File: config.mk
export PLATFORM = ihp-sg13g2
export DESIGN_NAME = ps2_key_frontend
export DESIGN_NICKNAME = d
export VERILOG_FILES = /design/src/rtl/ps2_key_frontend.sv
export SDC_FILE = /design/constraint.sdc
export NUM_CORES = 1
export LEC_CHECK = 0
export ABC_AREA = 1
export BUFFER_PORTS_ARGS = -buffer_cell sg13g2_buf_2
export CORE_ASPECT_RATIO = 0.6
export CORE_MARGIN = 20
export CORE_UTILIZATION = 50
export CTS_CLUSTER_SIZE = 5
export DETAILED_ROUTE_END_ITERATION = 10
export PLACE_DENSITY = 0.73
export SLEW_MARGIN = 20
export SYNTH_ARGS = -nofsm -noshare
export SYNTH_HDL_FRONTEND = slang
export SYNTH_SLANG_ARGS = --single-unit
export TNS_END_PERCENT = 100
File: constraint.sdc
create_clock -name clk -period 1.9 [get_ports clk]
set_clock_uncertainty 0.1 [all_clocks]
set_input_delay 0.38 -clock clk [delete_from_list [all_inputs] [get_ports clk]]
set_output_delay 0.38 -clock clk [all_outputs]
set_load 0.005 [all_outputs]
File: src/rtl/ps2_key_frontend.sv
// PS/2 keyboard front end: deframes scan codes, strips E0/F0 prefixes and
// tracks the held make code plus the mode chosen by the function keys.
module ps2_key_frontend #(
    parameter int          FILTER_LEN = 8,
    parameter int          TIMEOUT    = 100000,
    parameter logic [7:0]  KEY_MANUAL = 8'h05,
    parameter logic [7:0]  KEY_PLAY   = 8'h06,
    parameter logic [7:0]  KEY_REC    = 8'h04
) (
    input  logic       clk,
    input  logic       reset,
    input  logic       ps2_clk,
    input  logic       ps2_data,
    output logic [7:0] data,
    output logic [1:0] released,
    output logic       key_valid,
    output logic       frame_err
);

    localparam int FW = $clog2(FILTER_LEN + 1);
    localparam int TW = $clog2(TIMEOUT + 1);

    typedef enum logic [1:0] {IDLE, DATA, PARITY, STOP} state_t;

    logic [1:0]    clk_sync;
    logic [1:0]    data_sync;
    logic [FW-1:0] filt_cnt;
    logic          filt_clk;
    logic          fall;
    state_t        state;
    state_t        state_next;
    logic [2:0]    bit_cnt;
    logic [7:0]    shift;
    logic          par_bit;
    logic [TW-1:0] tmo_cnt;
    logic          timeout_hit;
    logic          byte_done;
    logic          err_det;
    logic [7:0]    byte_q;
    logic          ext;
    logic          brk;

    // The lines idle high, so the synchronizers and filter start high to avoid a false edge.
    always_ff @(posedge clk or posedge reset) begin
        if (reset) begin
            clk_sync  <= 2'b11;
            data_sync <= 2'b11;
        end else begin
            clk_sync  <= {clk_sync[0], ps2_clk};
            data_sync <= {data_sync[0], ps2_data};
        end
    end

    always_ff @(posedge clk or posedge reset) begin
        if (reset) begin
            filt_cnt <= '0;
            filt_clk <= 1'b1;
            fall     <= 1'b0;
        end else begin
            fall <= 1'b0;
            if (clk_sync[1] == filt_clk) begin
                filt_cnt <= '0;
            end else if (filt_cnt == FW'(FILTER_LEN - 1)) begin
                filt_clk <= clk_sync[1];
                filt_cnt <= '0;
                fall     <= filt_clk;
            end else begin
                filt_cnt <= filt_cnt + 1'b1;
            end
        end
    end

    assign timeout_hit = (state != IDLE) && !fall && (tmo_cnt == TW'(TIMEOUT - 1));

    always_ff @(posedge clk or posedge reset) begin
        if (reset) begin
            tmo_cnt <= '0;
        end else if (fall || state == IDLE || timeout_hit) begin
            tmo_cnt <= '0;
        end else begin
            tmo_cnt <= tmo_cnt + 1'b1;
        end
    end

    always_comb begin
        state_next = state;
        if (timeout_hit) begin
            state_next = IDLE;
        end else if (fall) begin
            case (state)
                IDLE:    if (!data_sync[1]) state_next = DATA;
                DATA:    if (bit_cnt == 3'd7) state_next = PARITY;
                PARITY:  state_next = STOP;
                STOP:    state_next = IDLE;
                default: state_next = IDLE;
            endcase
        end
    end

    always_ff @(posedge clk or posedge reset) begin
        if (reset) begin
            state     <= IDLE;
            bit_cnt   <= '0;
            shift     <= '0;
            par_bit   <= 1'b0;
            byte_done <= 1'b0;
            err_det   <= 1'b0;
            byte_q    <= '0;
        end else begin
            state     <= state_next;
            byte_done <= 1'b0;
            err_det   <= 1'b0;
            if (timeout_hit) begin
                err_det <= 1'b1;
            end else if (fall) begin
                case (state)
                    IDLE:   bit_cnt <= '0;
                    DATA: begin
                        shift[bit_cnt] <= data_sync[1];
                        bit_cnt        <= bit_cnt + 1'b1;
                    end
                    PARITY: par_bit <= data_sync[1];
                    STOP: begin
                        if (data_sync[1] && (^{shift, par_bit})) begin
                            byte_done <= 1'b1;
                            byte_q    <= shift;
                        end else begin
                            err_det <= 1'b1;
                        end
                    end
                    default: ;
                endcase
            end
        end
    end

    // Error and byte results share one output stage, so the two pulses can never coincide.
    always_ff @(posedge clk or posedge reset) begin
        if (reset) begin
            data      <= '0;
            released  <= '0;
            key_valid <= 1'b0;
            frame_err <= 1'b0;
            ext       <= 1'b0;
            brk       <= 1'b0;
        end else begin
            key_valid <= 1'b0;
            frame_err <= 1'b0;
            if (err_det) begin
                frame_err <= 1'b1;
                ext       <= 1'b0;
                brk       <= 1'b0;
            end else if (byte_done) begin
                key_valid <= 1'b1;
                if (byte_q == 8'hE0) begin
                    if (!ext) ext <= 1'b1;
                end else if (byte_q == 8'hF0) begin
                    brk <= 1'b1;
                end else begin
                    ext <= 1'b0;
                    brk <= 1'b0;
                    if (brk) begin
                        if (byte_q == data) data <= 8'h00;
                    end else if (byte_q == KEY_MANUAL) begin
                        released <= 2'd0;
                    end else if (byte_q == KEY_PLAY) begin
                        released <= 2'd1;
                    end else if (byte_q == KEY_REC) begin
                        released <= 2'd2;
                    end else begin
                        data <= byte_q;
                    end
                end
            end
        end
    end

endmodule

# --- Word level (Yosys, flattened, before mapping) ---
# Index checks and enable logic that the tools add are counted.
totals:
  regBits: 64
  input_bits: 4
  out_inout_bits: 12
  word_cells: 109
classes:
  addsub: 3
  order_cmp: 2
  eq_ne: 20
  muxes: 37
  n_bitwise: 6
  reduce_logical: 23
ops:
  columns: ["operator", "count"]
  rows:
  - ["two-way mux 8 bit", 5]
  - ["== test 8 x 3 -> 1 bit (second input constant)", 3]
  - ["two-way mux 1 bit", 18]
  - ["adder 17 x 1 -> 17 bit (second input constant)", 1]
  - ["== test 17 bit (second input constant)", 1]
  - ["two-way mux 17 bit", 1]
  - ["== test 8 bit (second input constant)", 2]
  - ["two-way mux 2 bit", 7]
  - ["AND reduction 3 bit", 4]
  - ["parity 9 bit", 1]
  - ["bitwise mux 8 bit", 1]
  - ["== test 8 bit", 1]
  - ["two-way mux 4 bit", 2]
  - ["!= test 2 bit (second input constant)", 4]
  - ["one-hot mux 2 bit (4 select lines)", 1]
  - ["AND reduction 8 bit", 1]
  - ["nonzero test 2 bit", 4]
  - ["!= test 3 bit (second input constant)", 2]
  - ["NOT 1 bit", 6]
  - ["one-hot mux 3 bit (2 select lines)", 1]
  - ["AND reduction 6 bit", 1]
  - ["adder 4 x 1 -> 4 bit (second input constant)", 1]
  - ["== test 2 bit (second input constant)", 2]
  - ["== test 4 x 3 -> 1 bit (second input constant)", 1]
  - ["15 further kinds", 20]

# --- Logic depth before layout (Yosys ltp) ---
# Gate-level depths: netlist of the first run.
logic_depth:
  word_depth: 6
  depth_mapped: 11
  depth_no_buf: 9

# --- Worst setup path before layout of the first run ---
# OpenSTA, ideal clock, no wires.
synth_timing:
  path_type: "reg2reg"
  from: "register tmo_cnt[2]"
  to: "register tmo_cnt[16]"
  setup_time_ns: 0.119
  arrival_time_ns: 1.226
  required_time_ns: 1.681
  setup_slack_ns: 0.454
  path_stages_with_launch: 10
  n_path_buf: 0
  synth_period_minus_slack_ns: 1.446
  cell_sequence: "dfrbpq_1 inv_8 nor3_2 nand4_1 nor3_2 nand4_1 nor3_2 nand2_2 nand2b_2 nor2b_2"
synth_via:
  elab_chain_len: 4
  elab_cells_between_ends: 5
  classes_between: "1 x add/sub; 1 x eq/ne; 1 x mux; 2 x reduce/logical"
synth_lines:
  columns: ["item", "line_no", "rtl"]
  rows:
  - ["start: declaration", "35", "logic [TW-1:0] tmo_cnt;"]
  - ["start signal: assignment", "81", "tmo_cnt <= tmo_cnt + 1'b1;"]
  - ["branches (longest 3 deep; another with adder 17 x 1 -> 17 bit)", null, null]
  - ["two-way mux 17 bit (*)", "78", "end else if (fall || state == IDLE || timeout_hit) begin"]
# Every way passes the cells marked *.
# A chain may end at the register's enable or synchronous reset.

# --- Worst setup path in the final report of the first run ---
# Same ends and word-level chain as after synthesis.

==> out/metrics.cfg, run 1 <==
[cts]
clock-sinks=64
clk_path_buf_depth=2
cts_tree=done
h-tree-depth=4
cts_root_buf=buf_4
insertion_delay_ns=0.33
cts_resized=0
hold_buffers=0
numCtsBuffers=17
clk_pin_slew_ns=0.03
post-cts-setup-buffers=0

[timing]
fmax_mhz=610
hold_violations=0
setup_viol=0
post-route-period-util=0.863
finalCriticalPeriod_ns=1.64
rsz0062_at_grt=no
slew_viol_final=0
finalSetupTns_ns=0
slew_headroom=0.899
worst_pin_slew_ns=0.252
drv_fanout=1

[route]
route.metal4.wl_um=128
top_layer=Metal5
wl_per_cell_um=22.0
route.vias.total=2210
vias_per_cell=6.04
drt_wl_total_um=8040
dr.first_iter.drc_count=71
ant_nets=0
wl_metal3_um=4190
first_pass_iters=4
drc=0
metal2Wirelength_um=3690

[grt]
antenna_found_initial=0
grt_util_all_layers=0.0580
grt_overflow_total=0
grt_pass1_vias=2345
grt_pass1_wl_um=13400
grt_max_degree=17

[critical_path]
arrival_ns=1.75
crit_slowest_cell=dfrbpq_1
worst-endpoint-required_ns=2.01
path_class=flip-flop to flip-flop
worstPathMaxFanout=5
critPathMostFrequentCell=nor3_2
critical-path-max-stage-delay_ns=0.24
start_kind=flip-flop
crit_chain=inv_8 -> nor3_2 -> nand4_1 -> nor3_2 -> nand4_1 -> nor3_2 -> nand2_2 -> nand2b_2 -> nor2b_2
end_kind=flip-flop

[synthesis]
synthCells=318
yosysUniqueCellTypes=26
ys_seq_area_frac=0.594
yosys_warnings=1
syn-num-nets=322
synth_top_area_share=0.594
ys_ff_latch=64
netlist_top_cells_area=dfrbpq_1, o21ai_1, inv_1
syn-cell-area_um2=5270
syn_area_per_cell_um2=16.6
yosysTopAreaCell=dfrbpq_1

[final_layout]
fill_cells=529
final_common_cell=dfrbpq_1
syn_to_final_growth_pct=12.2
final_nets=372
drive_gt1_frac=0.112
mostFrequentLayoutCells=dfrbpq_1, inv_1, o21ai_1
antenna_cells=0
final_area_um2=5920
layout.cells.non_filler=366

[run_status]
violations=max-fanout violations
status=finished with violations

[placement]
placed_cell_area_um2=5530
numPortBuffers=15
gp_congestion=0.469
dp_cells=349
dp_hpwl_um=6130

[floorplanning]
pin_count=16
die_h_um=120
fp-row-count=20
die_x_um=173
dieArea_um2=20600
n_tap_cell=0
coreArea_um2=9980
initial_utilization=0.529

[pwr]
internal_power_uw=2550
clkPwrFrac=0.330
p_comb_frac=0.036
seqPwrFrac=0.634
ir_worst_vdd_mv=4.40
netSwitchingPower_uw=453
p_leak_uw=0.281
swShare=0.151
pwr_density_cell_nw_per_um2=507

[flow_run]
cap_violations=0

[min_path]
hold_class=input pin to flip-flop

[registers in the layout (all words and copies together), names as in the netlist, 2 cells and up]
name	flops
clk_sync	2
data_sync	2
bit_cnt	3
shift	8
filt_cnt	4
tmo_cnt	17
released	2
byte_q	8
data	8
state	2
[power groups by stage]
stage	logic, uW	registers, uW	clock network, uW
3_5_place_dp	108	1920	0
2_1_floorplan	77.2	1920	0
6_report	108	1900	991
5_1_grt	122	1910	1080
3_3_place_gp	102	1920	0
4_1_cts	108	1900	1020
[worst paths after layout]
path | from | to | slack [ns] | cells after the start
worst max register to register | tmo_cnt[2]$_DFF_PP0_ | tmo_cnt[16]$_DFF_PP0_ | 0.26 | 9
min in group asynchronous | reset | released[0]$_DFFE_PP0P_ | 0.40 | 3
worst max-delay path | tmo_cnt[2]$_DFF_PP0_ | tmo_cnt[16]$_DFF_PP0_ | 0.26 | 9
max in group asynchronous | reset | tmo_cnt[9]$_DFF_PP0_ | 0.96 | 4
worst min-delay path | ps2_clk | clk_sync[0]$_DFF_PP1_ | 0.06 | 2
worst min register to register | data_sync[0]$_DFF_PP1_ | data_sync[1]$_DFF_PP1_ | 0.10 | 0
[worst max-delay path, delay by kind of cell (launching register included)]
family / cells / cell delay, ns
buffers and inverters: 1 / 0.04
flip-flops: 1 / 0.24
AND/OR/NAND/NOR: 8 / 1.15
[per-layer routing]
metal / track usage / vias to the layer above
Metal1: - / 1187
Metal2: 0.118 / 988
Metal3: 0.113 / 33
Metal4: 0 / 2
Metal5: 0 / -
[synthesized netlist by cell type]
master    number
mux2_1         1
nor3_2         3
o21ai_1       37
nor4_1         2
nor2b_1        6
buf_2          1
a21o_1         1
inv_8          1
nor2b_2        1
a22oi_1        5
nand2_1       36
nand4_1        5
xnor2_1       12
and2_1         3
nand2_2        2
nand2b_1       1
a21oi_1        5
xor2_1         2
nand3_1       19
and3_1         1
nor3_1        21
dfrbpq_1      64
buf_1          4
inv_1         54
nand2b_2       1
nor2_1        30
[per-stage QoR]
stage          hold WS (ns)  worst slack (ns)  utilization  power (uW)
5_1_grt              0.0233             0.120        0.593        3110
3_3_place_gp         0.0850             0.357        0.554        2020
4_1_cts              0.0387             0.269        0.593        3030
2_1_floorplan        0.0836            0.0912            -        2000
3_5_place_dp         0.0883             0.272        0.554        2030
6_report             0.0569             0.261        0.593        3000
[final cells by class]
| cell class | count | area, um^2 | area share |
|---|---|---|---|
| Sequential cell | 64 | 3140 | 0.530 |
| Multi-Input combinational cell | 194 | 1790 | 0.302 |
| Clock buffer | 17 | 392 | 0.0662 |
| Inverter | 55 | 312 | 0.0527 |
| Timing Repair Buffer | 36 | 290 | 0.0490 |
[cells by family after synthesis]
| logic type | synth area share |
|---|---|
| and+or+nand+nor | 0.212 |
| DFF | 0.594 |
| buffers and inverters | 0.0664 |
| AOI/OAI and AO/OA | 0.0849 |
| xor gates and xnor gates | 0.0385 |
| muxes | 0.00344 |
Note: power is estimated with default switching activity, not from simulation.
==> run 2: changes to the inputs <==
--- a/config.mk
+++ b/config.mk
@@ -7,12 +7,14 @@
 export LEC_CHECK = 0
 export ABC_AREA = 1
 export BUFFER_PORTS_ARGS = -buffer_cell sg13g2_buf_2
+export CELL_PAD_IN_SITES_DETAIL_PLACEMENT = 0
+export CELL_PAD_IN_SITES_GLOBAL_PLACEMENT = 1
 export CORE_ASPECT_RATIO = 0.6
 export CORE_MARGIN = 20
-export CORE_UTILIZATION = 50
+export CORE_UTILIZATION = 43
 export CTS_CLUSTER_SIZE = 5
 export DETAILED_ROUTE_END_ITERATION = 10
-export PLACE_DENSITY = 0.73
+export PLACE_DENSITY = 0.76
 export SLEW_MARGIN = 20
 export SYNTH_ARGS = -nofsm -noshare
 export SYNTH_HDL_FRONTEND = slang
==> out/metrics.cfg, run 2 (synthesized netlist as in run 1, its figures left out) <==
[pwr]
seqPwrFrac=0.510
swShare=0.149
pwr_density_cell_nw_per_um2=597
internal_power_uw=3180
p_leak_uw=0.357
p_comb_frac=0.028
clkPwrFrac=0.462
netSwitchingPower_uw=558
ir_worst_vdd_mv=5.47

[timing]
finalCriticalPeriod_ns=1.68
post-route-period-util=0.884
worst_pin_slew_ns=0.255
fmax_mhz=595
finalSetupTns_ns=0
rsz0062_at_grt=no
hold_ws_ns=0.0925
hold_violations=0
slew_headroom=0.898
slew_viol_final=0
drv_fanout=1
setup_viol=0

[grt]
grt_max_degree=17
grt.busiest_layer=Metal2
globalRoutemetal4Util=0
antenna_found_initial=0
metal2_usage=0.102
grt_util_metal3=0.0996
grt_overflow_total=0
grt_pass1_vias=2346
grt_util_all_layers=0.0505
grt_pass1_wl_um=13000

[final_layout]
drive_gt1_frac=0.118
fill_cells=608
largest_register_ffs=17
top_register=tmo_cnt
final_nets=369
final_common_cell=dfrbpq_1
final_area_um2=6260
mostFrequentLayoutCells=dfrbpq_1, inv_1, o21ai_1
utilization=0.553
syn_to_final_growth_pct=18.6
antenna_cells=0

[floorplanning]
dieArea_um2=23000
pin_count=16
n_tap_cell=0
die_x_um=183
fp-row-count=21
initial_utilization=0.466
coreArea_um2=11300
die_h_um=126

[critical_path]
arrival_ns=1.75
worstPathMaxFanout=5
end_kind=flip-flop
critical-path-max-stage-delay_ns=0.24
worst-endpoint-required_ns=1.97
critPathMostFrequentCell=nor3_2
crit_slowest_cell=dfrbpq_1
path_class=flip-flop to flip-flop
crit_chain=inv_8 -> nor3_2 -> nand4_1 -> nor3_2 -> nand4_1 -> nor3_2 -> nand3_1 -> nand2_1 -> nor2b_2
path_delay_family=simple AND/OR/NAND/NOR gates
critPathBufInv=1
start_kind=flip-flop

[route]
route.vias.total=2149
ant_nets=0
drc=0
first_pass_iters=4
wl_per_cell_um=21.5
drt_wl_total_um=7800
dr.first_iter.drc_count=67
vias_per_cell=5.92

[cts]
h-tree-depth=4
hold_buffers=0
numCtsBuffers=17
insertion_delay_ns=0.29
clock-sinks=64
clk_path_buf_depth=2
post-cts-setup-buffers=0
cts_tree=done
clk_pin_slew_ns=0.03
cts_resized=0
cts_root_buf=buf_8

[placement]
numPortBuffers=15
dp_hpwl_um=5840
placed_cell_area_um2=5510
gp_congestion=0.470

[run_status]
violations=max-fanout violations
status=finished with violations

[min_path]
hold_class=flip-flop to flip-flop

[flow_run]
cap_violations=0

run 2: changes by cell type in the layout (fill, tap and decap cells not counted):
cell    before  now
buf_1       20   15
buf_16       0   16
buf_2       16   18
buf_4        1    0
buf_8       16    1
run 2: worst paths after layout:
check	slack [ns]	endpoint	start	cells after the start
hold reg to reg	0.09	data_sync[1]$_DFF_PP1_	data_sync[0]$_DFF_PP1_	0
min in group asynchronous	0.31	fall$_DFF_PP0_	reset	2
hold / removal	0.09	data_sync[1]$_DFF_PP1_	data_sync[0]$_DFF_PP1_	0
max in group asynchronous	0.92	tmo_cnt[2]$_DFF_PP0_	reset	4
setup / recovery	0.22	tmo_cnt[16]$_DFF_PP0_	tmo_cnt[2]$_DFF_PP0_	9
setup reg to reg	0.22	tmo_cnt[16]$_DFF_PP0_	tmo_cnt[2]$_DFF_PP0_	9
run 2: power groups by stage:
stage	clock network, uW	logic (uW)	registers, uW
5_1_grt	1810	119	1910
4_1_cts	1750	104	1910
2_1_floorplan	0	77.2	1920
3_5_place_dp	0	104	1920
3_3_place_gp	0	102	1920
6_report	1730	103	1910
run 2: worst reg2reg max path, stage by stage (launching register included):
cell and delay, ns:
dfrbpq_1 0.24, inv_8 0.04, nor3_2 0.15, nand4_1 0.23
nor3_2 0.19, nand4_1 0.22, nor3_2 0.19, nand3_1 0.12
nand2_1 0.07, nor2b_2 0.03
run 2: routing by layer:
metal / routed length [um] / up-vias / part of all wire
Metal5: 0 / - / 0
Metal3: 4230 / 24 / 0.54
Metal4: 65 / 0 / 0.0083
Metal2: 3500 / 957 / 0.45
Metal1: - / 1168 / -
run 2: cell type report:
type | instances | area, um^2 | share of cell area
inverter | 55 | 312 | 0.0499
clock buffer | 17 | 749 | 0.120
sequential | 64 | 3140 | 0.501
timing repair buffer | 33 | 272 | 0.0435
multi-input combinational | 194 | 1790 | 0.286
run 2: through the flow:
step	setup slack (ns)	power, uW	instances
2_1_floorplan	0.0912	2000	318
3_3_place_gp	0.345	2020	346
3_5_place_dp	0.225	2030	346
4_1_cts	0.208	3760	363
5_1_grt	0.0561	3840	363
6_report	0.220	3730	363
==> run 3: changes to the inputs <==
--- a/config.mk
+++ b/config.mk
@@ -11,10 +11,10 @@
 export CELL_PAD_IN_SITES_GLOBAL_PLACEMENT = 1
 export CORE_ASPECT_RATIO = 0.6
 export CORE_MARGIN = 20
-export CORE_UTILIZATION = 43
+export CORE_UTILIZATION = 48
 export CTS_CLUSTER_SIZE = 5
 export DETAILED_ROUTE_END_ITERATION = 10
-export PLACE_DENSITY = 0.76
+export PLACE_DENSITY = 0.81
 export SLEW_MARGIN = 20
 export SYNTH_ARGS = -nofsm -noshare
 export SYNTH_HDL_FRONTEND = slang
==> constraint.sdc (replaced) <==
create_clock -name clk -period 1.8 [get_ports clk]
set_clock_uncertainty 0.1 [all_clocks]
set_input_delay 0.36 -clock clk [delete_from_list [all_inputs] [get_ports clk]]
set_output_delay 0.36 -clock clk [all_outputs]
set_load 0.005 [all_outputs]
==> out/metrics.cfg, run 3 (synthesized netlist as in run 1, its figures left out) <==
[grt]
grt_max_degree=17
grt_util_all_layers=0.0544
grt_pass1_vias=2279
antenna_found_initial=0
grt_overflow_total=0
grt_pass1_wl_um=12900

[route]
vias_per_cell=5.98
dr.first_iter.drc_count=60
route.vias.total=2181
drc=0
drt_wl_total_um=7830
wl_per_cell_um=21.4
first_pass_iters=5
ant_nets=0

[timing]
drv_fanout=1
setup_viol=0
slew_headroom=0.908
rsz0062_at_grt=no
hold_ws_ns=0.0957
post-route-period-util=0.894
finalSetupTns_ns=0
finalCriticalPeriod_ns=1.61
hold_violations=0
fmax_mhz=622
worst_pin_slew_ns=0.232
slew_viol_final=0

[cts]
cts_tree=done
clk_pin_slew_ns=0.03
numCtsBuffers=17
clk_path_buf_depth=2
clock-sinks=64
h-tree-depth=4
insertion_delay_ns=0.34
cts_root_buf=buf_4

[final_layout]
final_nets=371
antenna_cells=0
final_common_cell=dfrbpq_1
top_register=tmo_cnt
utilization=0.583
layout.cells.non_filler=365
multiInputGateArea_um2=1790
mostFrequentLayoutCells=dfrbpq_1, inv_1, o21ai_1
syn_to_final_growth_pct=12.7
final_area_um2=5940
largest_register_ffs=17
seq_area_um2=3140
fill_cells=552
drive_gt1_frac=0.123

[pwr]
ir_worst_vdd_mv=5.84
pwr_density_cell_nw_per_um2=533
p_leak_uw=0.292

[critical_path]
worstPathMaxFanout=5
timing.rr.end=tmo_cnt[16]$_DFF_PP0_
critical-path-max-stage-delay_ns=0.24
rr_worst_depth=10
critPathMostFrequentCell=nor3_2
path_depth=10
r2r_setup_slack_ns=0.19
worst-endpoint-required_ns=1.91
rr_startpoint=tmo_cnt[2]$_DFF_PP0_
path_class=flip-flop to flip-flop
start_kind=flip-flop
path_delay_family=simple AND/OR/NAND/NOR gates
crit_slowest_cell=dfrbpq_1
crit_chain=inv_8 -> nor3_2 -> nand4_1 -> buf_4 -> nor3_2 -> nand4_1 -> nor3_2 -> nand2_2 -> nand2b_2 -> nor2b_2
end_kind=flip-flop
critPathBufInv=2
arrival_ns=1.72
crit_end=tmo_cnt[16]$_DFF_PP0_
cp-startpoint=tmo_cnt[2]$_DFF_PP0_

[run_status]
status=finished with violations
violations=max-fanout violations

[floorplanning]
coreArea_um2=10200
initial_utilization=0.517
dieArea_um2=21200
n_tap_cell=0
pin_count=16
fp-row-count=20
die_x_um=175
die_h_um=121

[placement]
gp_congestion=0.469
numPortBuffers=15
dp_hpwl_um=5940
dp_cells=345
placed_cell_area_um2=5500

[min_path]
min_from=clk_sync[0]$_DFF_PP1_
hold_class=flip-flop to flip-flop

[flow_run]
cap_violations=0

## run 3: cell count changes in the layout (fill, tap and decap cells not counted), sizes merged
cell         change
dlygate4sd3      +2
## run 3: stage by stage
stage | setup slack [ns] | power, uW
after floorplan | 0.0112 | 2110
after global placement | 0.233 | 2140
after detailed placement | 0.140 | 2140
after CTS | 0.137 | 3180
after global routing | 0.0213 | 3270
final | 0.191 | 3170
## run 3: worst min-delay path by stage
stage,endpoint,slack (ns),cells past startpoint
2_1_floorplan,clk_sync[1]$_DFF_PP1_,0.08,0
3_5_place_dp,data_sync[1]$_DFF_PP1_,0.09,0
5_1_grt,data_sync[1]$_DFF_PP1_,0.1,0
6_report,clk_sync[1]$_DFF_PP1_,0.1,0
4_1_cts,data_sync[0]$_DFF_PP1_,0.02,2
3_3_place_gp,data_sync[1]$_DFF_PP1_,0.08,0
## run 3: what timing repair did
action / CTS / global route
resized for setup: 0 / 0
endpoints found under the hold margin: 0 / 2
setup buffers: 0 / 1
endpoints found under the setup margin: 0 / 2
hold buffers: 0 / 2
## run 3: cell type report
type	instances	share of cell area
inverter	55	0.0525
timing repair buffer	35	0.0528
clock buffer	17	0.0660
multi-input combinational	194	0.301
sequential	64	0.528
## run 3: where the power goes
part	internal, uW	switching (uW)	total (uW)
combinational	36.1	78.4	115
clock	668	377	1050
sequential	1990	18.4	2010
## run 3: metal layers
metal   vias to the layer above  global-route usage  wire length (um)
Metal4                        3                   0                49
Metal2                      988               0.108              3440
Metal1                     1173                   -                 -
Metal5                        -                   0                20
Metal3                       17               0.109              4320
